## config.mk

```make
export PLATFORM = ihp-sg13g2
export DESIGN_NAME = reverse_bits
export DESIGN_NICKNAME = d
export VERILOG_FILES = /design/src/rtl/reverse_bits.sv
export SDC_FILE = /design/constraint.sdc
export NUM_CORES = 1
export LEC_CHECK = 0
export ABC_CLOCK_PERIOD_IN_PS = 800
export BUFFER_PORTS_ARGS = -buffer_cell sg13g2_buf_2
export CAP_MARGIN = 40
export CORE_MARGIN = 17
export CORE_UTILIZATION = 40
export DETAILED_ROUTE_END_ITERATION = 6
export MAX_ROUTING_LAYER = Metal4
export PLACE_DENSITY = 0.68
export SKIP_CTS_REPAIR_TIMING = 1
export SLEW_MARGIN = 20
export SYNTH_ARGS = -nofsm -noshare
export SYNTH_HDL_FRONTEND = slang
export SYNTH_SLANG_ARGS = --single-unit
```

## constraint.sdc

```tcl
create_clock -name clk -period 0.8 [get_ports clk]
set_input_delay 0.12 -clock clk [delete_from_list [all_inputs] [get_ports clk]]
set_output_delay 0.12 -clock clk [all_outputs]
set_load 0.05 [all_outputs]
```

## src/rtl/reverse_bits.sv

```systemverilog
// reverse_bits: dual-channel word reverser at bit, pair or nibble granularity, with registered copies
//   clk       rising-edge clock
//   rst_n     asynchronous active-low reset (clears registered path only)
//   mode      00 bits, 01 2-bit pairs, 10 nibbles, 11 pass-through
//   in_valid  capture enable for q_reg/w_reg
//   a, b      channel data
//   q, w      combinational transform of a, b
//   q_reg     registered transform of a
//   w_reg     registered transform of b
//   out_valid q_reg/w_reg were captured on the previous edge
module reverse_bits #(
   parameter int WIDTH = 8
) (
   input  logic             clk,
   input  logic             rst_n,
   input  logic [1:0]       mode,
   input  logic             in_valid,
   input  logic [WIDTH-1:0] a,
   input  logic [WIDTH-1:0] b,
   output logic [WIDTH-1:0] q,
   output logic [WIDTH-1:0] w,
   output logic [WIDTH-1:0] q_reg,
   output logic [WIDTH-1:0] w_reg,
   output logic             out_valid
);
   if ((WIDTH < 8) || ((WIDTH & (WIDTH - 1)) != 0)) begin : g_bad_width
      $error("reverse_bits: WIDTH must be a power of two and at least 8");
   end
   // Group k of the result takes group N-1-k of the input; bit order inside a group is kept.
   function automatic logic [WIDTH-1:0] xform(input logic [WIDTH-1:0] x, input logic [1:0] m);
      logic [WIDTH-1:0] r1, r2, r4;
      r1 = '0;
      r2 = '0;
      r4 = '0;
      for (int i = 0; i < WIDTH; i++) r1[WIDTH-1-i] = x[i];
      for (int i = 0; i < WIDTH/2; i++) r2[2*(WIDTH/2-1-i) +: 2] = x[2*i +: 2];
      for (int i = 0; i < WIDTH/4; i++) r4[4*(WIDTH/4-1-i) +: 4] = x[4*i +: 4];
      return m == 2'b00 ? r1 : m == 2'b01 ? r2 : m == 2'b10 ? r4 : x;
   endfunction
   logic [WIDTH-1:0] q_reg_q, q_reg_d, w_reg_q, w_reg_d;
   logic             out_valid_q, out_valid_d;
   assign q = xform(a, mode);
   assign w = xform(b, mode);
   always_comb begin
      q_reg_d     = in_valid ? q : q_reg_q;
      w_reg_d     = in_valid ? w : w_reg_q;
      out_valid_d = in_valid;
   end
   always_ff @(posedge clk or negedge rst_n) begin
      if (!rst_n) begin
         q_reg_q     <= '0;
         w_reg_q     <= '0;
         out_valid_q <= 1'b0;
      end else begin
         q_reg_q     <= q_reg_d;
         w_reg_q     <= w_reg_d;
         out_valid_q <= out_valid_d;
      end
   end
   assign q_reg     = q_reg_q;
   assign w_reg     = w_reg_q;
   assign out_valid = out_valid_q;
endmodule

```

==> results of run 1 <==
-- worst max path at each step --
stage	from	slack (ps)	end	cells past startpoint
6_report	mode[1]	-100	q[4]	6
3_5_place_dp	mode[1]	-160	q[4]	6
3_3_place_gp	mode[1]	-130	q[4]	6
4_1_cts	mode[1]	-160	q[4]	6
5_1_grt	mode[1]	-130	q[4]	6
2_1_floorplan	mode[1]	10	q[0]	4
-- power breakdown --
group | total [mW] | internal (mW) | switching (mW)
logic | 1.01 | 0.432 | 0.577
registers | 1.29 | 1.26 | 0.0308
clock network | 0.429 | 0.240 | 0.189
total | 2.73 | 1.93 | 0.796
-- kinds of logic after synthesis --
family | share of synthesized area (%)
multiplexers | 36.8
AO/OA/AOI/OAI | 13.4
buffers and inverters | 13.8
flip-flops | 35.1
AND/OR/NAND/NOR | 0.917
-- routing by layer --
layer / up-vias / routed length (µm) / track usage [%]
Metal4: 0 / 94 / 0
Metal3: 14 / 2200 / 8.09
Metal2: 607 / 3480 / 17.2
Metal1: 677 / - / -
Metal5: - / 0 / -
-- cells in the final DEF (no fill, tap or decap) --
cell type	n
a22oi_1	16
and2_1	1
buf_1	46
buf_16	3
buf_2	39
buf_4	19
buf_8	7
dfrbpq_1	17
inv_1	19
mux2_1	46
mux2_2	2
nor2b_2	1
o21ai_1	16
-- layout make-up --
type | count | area share, %
multi-input cells | 82 | 35.6
repair buffers | 109 | 34.9
flip-flops and latches | 17 | 24.4
inverters | 16 | 2.55
clock buffers | 5 | 2.12
clock inverters | 3 | 0.478
-- stage by stage --
step                instance area, µm²  total power, mW  setup WS (ps)
floorplan                         2380             1.91           12.2
global placement                  3060             2.19           -132
detailed placement                3060             2.21           -161
CTS                               3150             2.64           -163
global route                      3420             2.85           -131
finish                            3420             2.73           -103
-- critical path, stage by stage --
cell and delay, ps:
buf_16 50, buf_16 70, buf_16 70, mux2_1 180
mux2_1 180, buf_8 110
==> impl_results.md, run 1 <==
- Status: finished, violations left
- Failing checks: setup timing
- Most instantiated cells after synthesis: mux2_1 (46), dfrbpq_1 (17), a22oi_1 (16), inv_1 (16), o21ai_1 (16)
- Post-DR vias/cell: 5.59
- Seq/Total Area, Yosys: 35.1%
- Register area: 833 µm²
- Die area: 0.0123 mm²
- Area leader, netlist: mux2_1
- # rows: 19
- Largest net degree at the start of global routing: 9
- Max Cap Viol: 0
- First-pass GRT wire length: 8220 µm
- Crit Path Max Fanout: 8
- CTS clk-pin slew, worst paths: 40 ps
- Post-detailed-route wirelength per cell: 24.9 µm
- PortBufs: 53
- Gr ovfl total: 0
- Syn_nets: 147
- GRT Overall Usage: 8.38%
- Synth warn: 1
- WP data required: 680 ps
- Drt total wl: 5780 µm
- FMAX: 1.11 GHz
- RD Place Congestion: 0.607
- Antenna violations before repair: 0
- Placed Instances: 215
- CP endpoint kind: output pin
- Clk Latency, worst-skew pair: 180 ps
- Peak VDD IR: 2.18 mV
- Synth top area cells: mux2_1 (35%), dfrbpq_1 (35%), a22oi_1 (7.3%)
- Initial Utilization: 43.3%
- Mapped Area: 0.00238 mm²
- R2R setup slack: 340 ps
- Dominant synthesized flop cell: dfrbpq_1
- Buffer depth of the longest clock path: 2
- Num CTS Buffers: 5
- Layout Skew: 0 ps
- CTS HTree Levels: 2
- Vias post-DR: 1298
- Drt first pass iters: 4
- Critical Path Start Type: input pin
- Final WS setup: -103 ps
- Detailed Route Iter0 Violations: 83
- Final Slew Violations: 0
- TAP cells: 0
- Syn Inst Count: 126
- Worst path arrival time: 780 ps
- Die width: 111 µm
- Root Buffer: buf_4
- CTS sink cnt: 17
- Yosys top cell area share: 35.2%
- Layout cell share with drive strength beyond 1: 30.6%
- Fin cells: 232
- Vias in the first global route: 1330
- WHS Path Cells: 1
- CTS tree: done
- Synth Register Bits: 17
- Core Footprint: 0.00548 mm²
- Final Net Count: 252
- Worst r2r src: w_reg[5]
- Normalized max-slew margin: 93.7%
- HPWL after detailed placement: 4540 µm
- Most common cell in the netlist: mux2_1
- Post-route clock period utilization: 113%
- Crit Reg-Reg Endpoint: w_reg[5]
- Fin crit period: 903 ps
- Hold Path Origin: in_valid
- RSZ-0062 raised after global routing: yes
- Antenna viol nets, final: 0
- Count of different cell masters after synthesis: 13
- DRC Markers: 0
- PD cells: 798 mW/mm²
- Worst hold endpoint: out_valid
- Worst Max-Slew Pin Slew: 159 ps
- Ant diodes: 0
- Reg2Reg Depth: 2
- Hold slack: 62.9 ps
- WS Path Type: in2out
- Area growth syn-to-layout: 43.9%
- Multi-input combinational cell area: 0.00122 mm²
- Hold WC Path Type: in2reg
- Mean post-synth cell area: 18.8 µm²
- Final hold violation count: 0
- Pins over their fanout limit: 0
- Final Util: 62.3%
- Setup violators final: 14
- Die height: 111 µm
- Leakage: 159 nW
- I/O Pins: 54
- Fill cells: 279
- Sum Neg Setup Slack: -600 ps
Power figures use the tool's default switching activity.
==> inputs of run 2 (changes only) <==
--- a/config.mk
+++ b/config.mk
@@ -9,10 +9,9 @@
 export BUFFER_PORTS_ARGS = -buffer_cell sg13g2_buf_2
 export CAP_MARGIN = 40
 export CORE_MARGIN = 17
-export CORE_UTILIZATION = 40
+export CORE_UTILIZATION = 46
 export DETAILED_ROUTE_END_ITERATION = 6
-export MAX_ROUTING_LAYER = Metal4
-export PLACE_DENSITY = 0.68
+export PLACE_DENSITY = 0.77
 export SKIP_CTS_REPAIR_TIMING = 1
 export SLEW_MARGIN = 20
 export SYNTH_ARGS = -nofsm -noshare
==> run 2 against run 1 <==
  * The flow still finishes with violations (setup timing)
  * Setup slack better by 32 ps
  * First-iteration DRC count decreased by 27%
  * Sequential share of layout area is 0.32 points lower
  * Final cell count decreased by 0.43%
  * Final area grew 1.3%
  * Global-route usage decreased by 2.0 points
  * Count of clock-buffer cells in the layout stayed put
  * Critical path depth is the same
  * Critical endpoint is now q[6]
  * Largest power group unchanged
  * Highest routed layer unchanged
==> impl_results.md, run 2 (synthesis results as in run 1) <==
- Buffer depth of the longest clock path: 2 (unchanged)
- Gr ovfl total: 0 (unchanged)
- Crit Path Max Fanout: 6 (-2)
- Vias post-DR: 1331 (+2.5%)
- Metal2 usage: 17.7% (+0.58 points)
- Peak VDD IR: 3.27 mV (+50%)
- GR Util Metal4: 0% (unchanged)
- Final Net Count: 251 (-0.40%)
- Layout cell share with drive strength beyond 1: 30.7% (+0.13 points)
- Placed Instances: 215 (unchanged)
- PD cells: 794 mW/mm² (-0.57%)
- Antenna viol nets, final: 0 (unchanged)
- Die area: 0.0112 mm² (-9.1%)
- Reported net switching power: 801 µW (+0.63%)
- Final Util: 71.1% (+8.8 points)
- HPWL after detailed placement: 4480 µm (-1.3%)
- Fin crit period: 871 ps (-31.9 ps)
- Ant diodes: 0 (unchanged)
- CTS sink cnt: 17 (unchanged)
- CTS HTree Levels: 2 (unchanged)
- Max Cap Viol: 0 (unchanged)
- Commonest non-fill, non-tap cell in the layout: mux2_1
- Dpl ws: -137 ps (+24.4 ps)
- Drt total wl: 5940 µm (+2.7%)
- Leakage: 121 nW (-24%)
- Layout Skew: 0 ps (unchanged)
- Final WS setup: -71.0 ps (+31.9 ps)
- Share of power burned in combinational logic: 37.6% (+0.6 points)
- Initial Utilization: 48.8% (+5.5 points)
- WS Path Type: in2out
- Worst Max-Slew Pin Slew: 168 ps (+8.42 ps)
- Reg2Reg Depth: 2 (unchanged)
- Grt peak-use layer: Metal2
- CP endpoint kind: output pin
- Failing checks: setup timing
- WP data required: 680 ps (about the same)
- CTS clk-pin slew, worst paths: 40 ps (about the same)
- Final Slew Violations: 0 (unchanged)
- Clock group share of total power: 15.5% (-0.2 points)
- RD Place Congestion: 0.498 (-18%)
- Sequential power share: 46.9% (-0.4 points)
- Setup violators final: 16 (+2)
- I/O Pins: 54 (unchanged)
- Drt first pass iters: 4 (unchanged)
- Fill cells: 219 (-22%)
- RSZ-0062 raised after global routing: yes
- Normalized max-slew margin: 93.3% (-0.34 points)
- Clk Latency, worst-skew pair: 180 ps (about the same)
- # rows: 18 (-1)
- Num CTS Buffers: 5 (unchanged)
- Pins over their fanout limit: 0 (unchanged)
- Final hold violation count: 0 (unchanged)
- Status: finished, violations left
- CTS tree: done
- First-pass GRT wire length: 7780 µm (-5.3%)
- Worst path arrival time: 750 ps (-30 ps)
- Int Power: 1.95 mW (+0.81%)
- Metal3 Resource Use GR: 8.94% (+0.85 points)
- Root Buffer: buf_4
- Sw Share: 29.2% (-0.036 points)
- Vias in the first global route: 1235 (-7.1%)
- TAP cells: 0 (unchanged)
- WHS Path Cells: 2 (+1)
- Critical Path Start Type: input pin
- FMAX: 1.15 GHz (+3.7%)
- PortBufs: 53 (unchanged)
- Die width: 106 µm (-4.7%)
- Area growth syn-to-layout: 45.8%
- Most frequent cells in the layout: mux2_1 (46), buf_1 (45), buf_2 (40)
- Post-DR vias/cell: 5.76 (+3.0%)
- R2R setup slack: 340 ps (about the same)
- Antenna violations before repair: 0 (unchanged)
- Fin cells: 231 (-0.43%)
- Core Footprint: 0.00487 mm² (-11%)
- Die height: 106 µm (-4.7%)
- Sum Neg Setup Slack: -792 ps (-192 ps)
- Post-detailed-route wirelength per cell: 25.7 µm (+3.1%)
- GRT Overall Usage: 6.40% (-2.0 points)
- Largest net degree at the start of global routing: 9 (unchanged)
- DRC Markers: 0 (unchanged)
- Post-route clock period utilization: 109% (-4.0 points)
- Detailed Route Iter0 Violations: 61 (-27%)
- Hold WC Path Type: in2reg
## run 2: cell count changes in the layout (fill, tap and decap cells not counted)
cell,before,now
buf_8,7,10
buf_16,3,4
buf_4,19,14
buf_1,46,45
buf_2,39,40
## run 2: per-stage QoR
step | cell area [µm²] | power, mW | hold slack [ps]
after global placement | 3090 | 2.19 | 279
after CTS | 3180 | 2.64 | 114
final | 3460 | 2.75 | 120
after floorplan | 2380 | 1.91 | 152
after detailed placement | 3090 | 2.22 | 282
after global routing | 3460 | 2.86 | 121
## run 2: layer usage
metal | vias up | routed length [µm]
Metal1 | 674 | -
Metal2 | 619 | 3570
Metal3 | 38 | 2180
Metal4 | 0 | 182
Metal5 | - | 0
## run 2: path summary, 6_finish.rpt
path,start,end
max,mode[1],q[6]
min,in_valid,w_reg[3]
max reg2reg,w_reg[0],w_reg[0]
min reg2reg,q_reg[5],q_reg[5]
max in group asynchronous,rst_n,w_reg[0]
min in group asynchronous,rst_n,w_reg[3]
## run 2: power by group through the flow
stage / Clock (mW) / Sequential [mW] / Combinational, mW
6_report: 0.427 / 1.29 / 1.03
5_1_grt: 0.480 / 1.30 / 1.09
2_1_floorplan: 0 / 1.46 / 0.446
4_1_cts: 0.437 / 1.29 / 0.917
3_3_place_gp: 0 / 1.30 / 0.893
3_5_place_dp: 0 / 1.30 / 0.915
## run 2: worst max-delay path, stage by stage
cell and delay, ps:
buf_16 50, buf_8 80, buf_8 70, mux2_1 180, mux2_1 150, buf_8 100
## run 2: layout make-up
| class | count | area (µm²) | area share [%] |
|---|---|---|---|
| timing repair buffer | 108 | 1240 | 35.7 |
| inverter | 16 | 87.1 | 2.52 |
| multi-input combinational | 82 | 1220 | 35.1 |
| sequential | 17 | 833 | 24.1 |
| clock buffer | 5 | 72.6 | 2.10 |
| clock inverter | 3 | 16.3 | 0.472 |
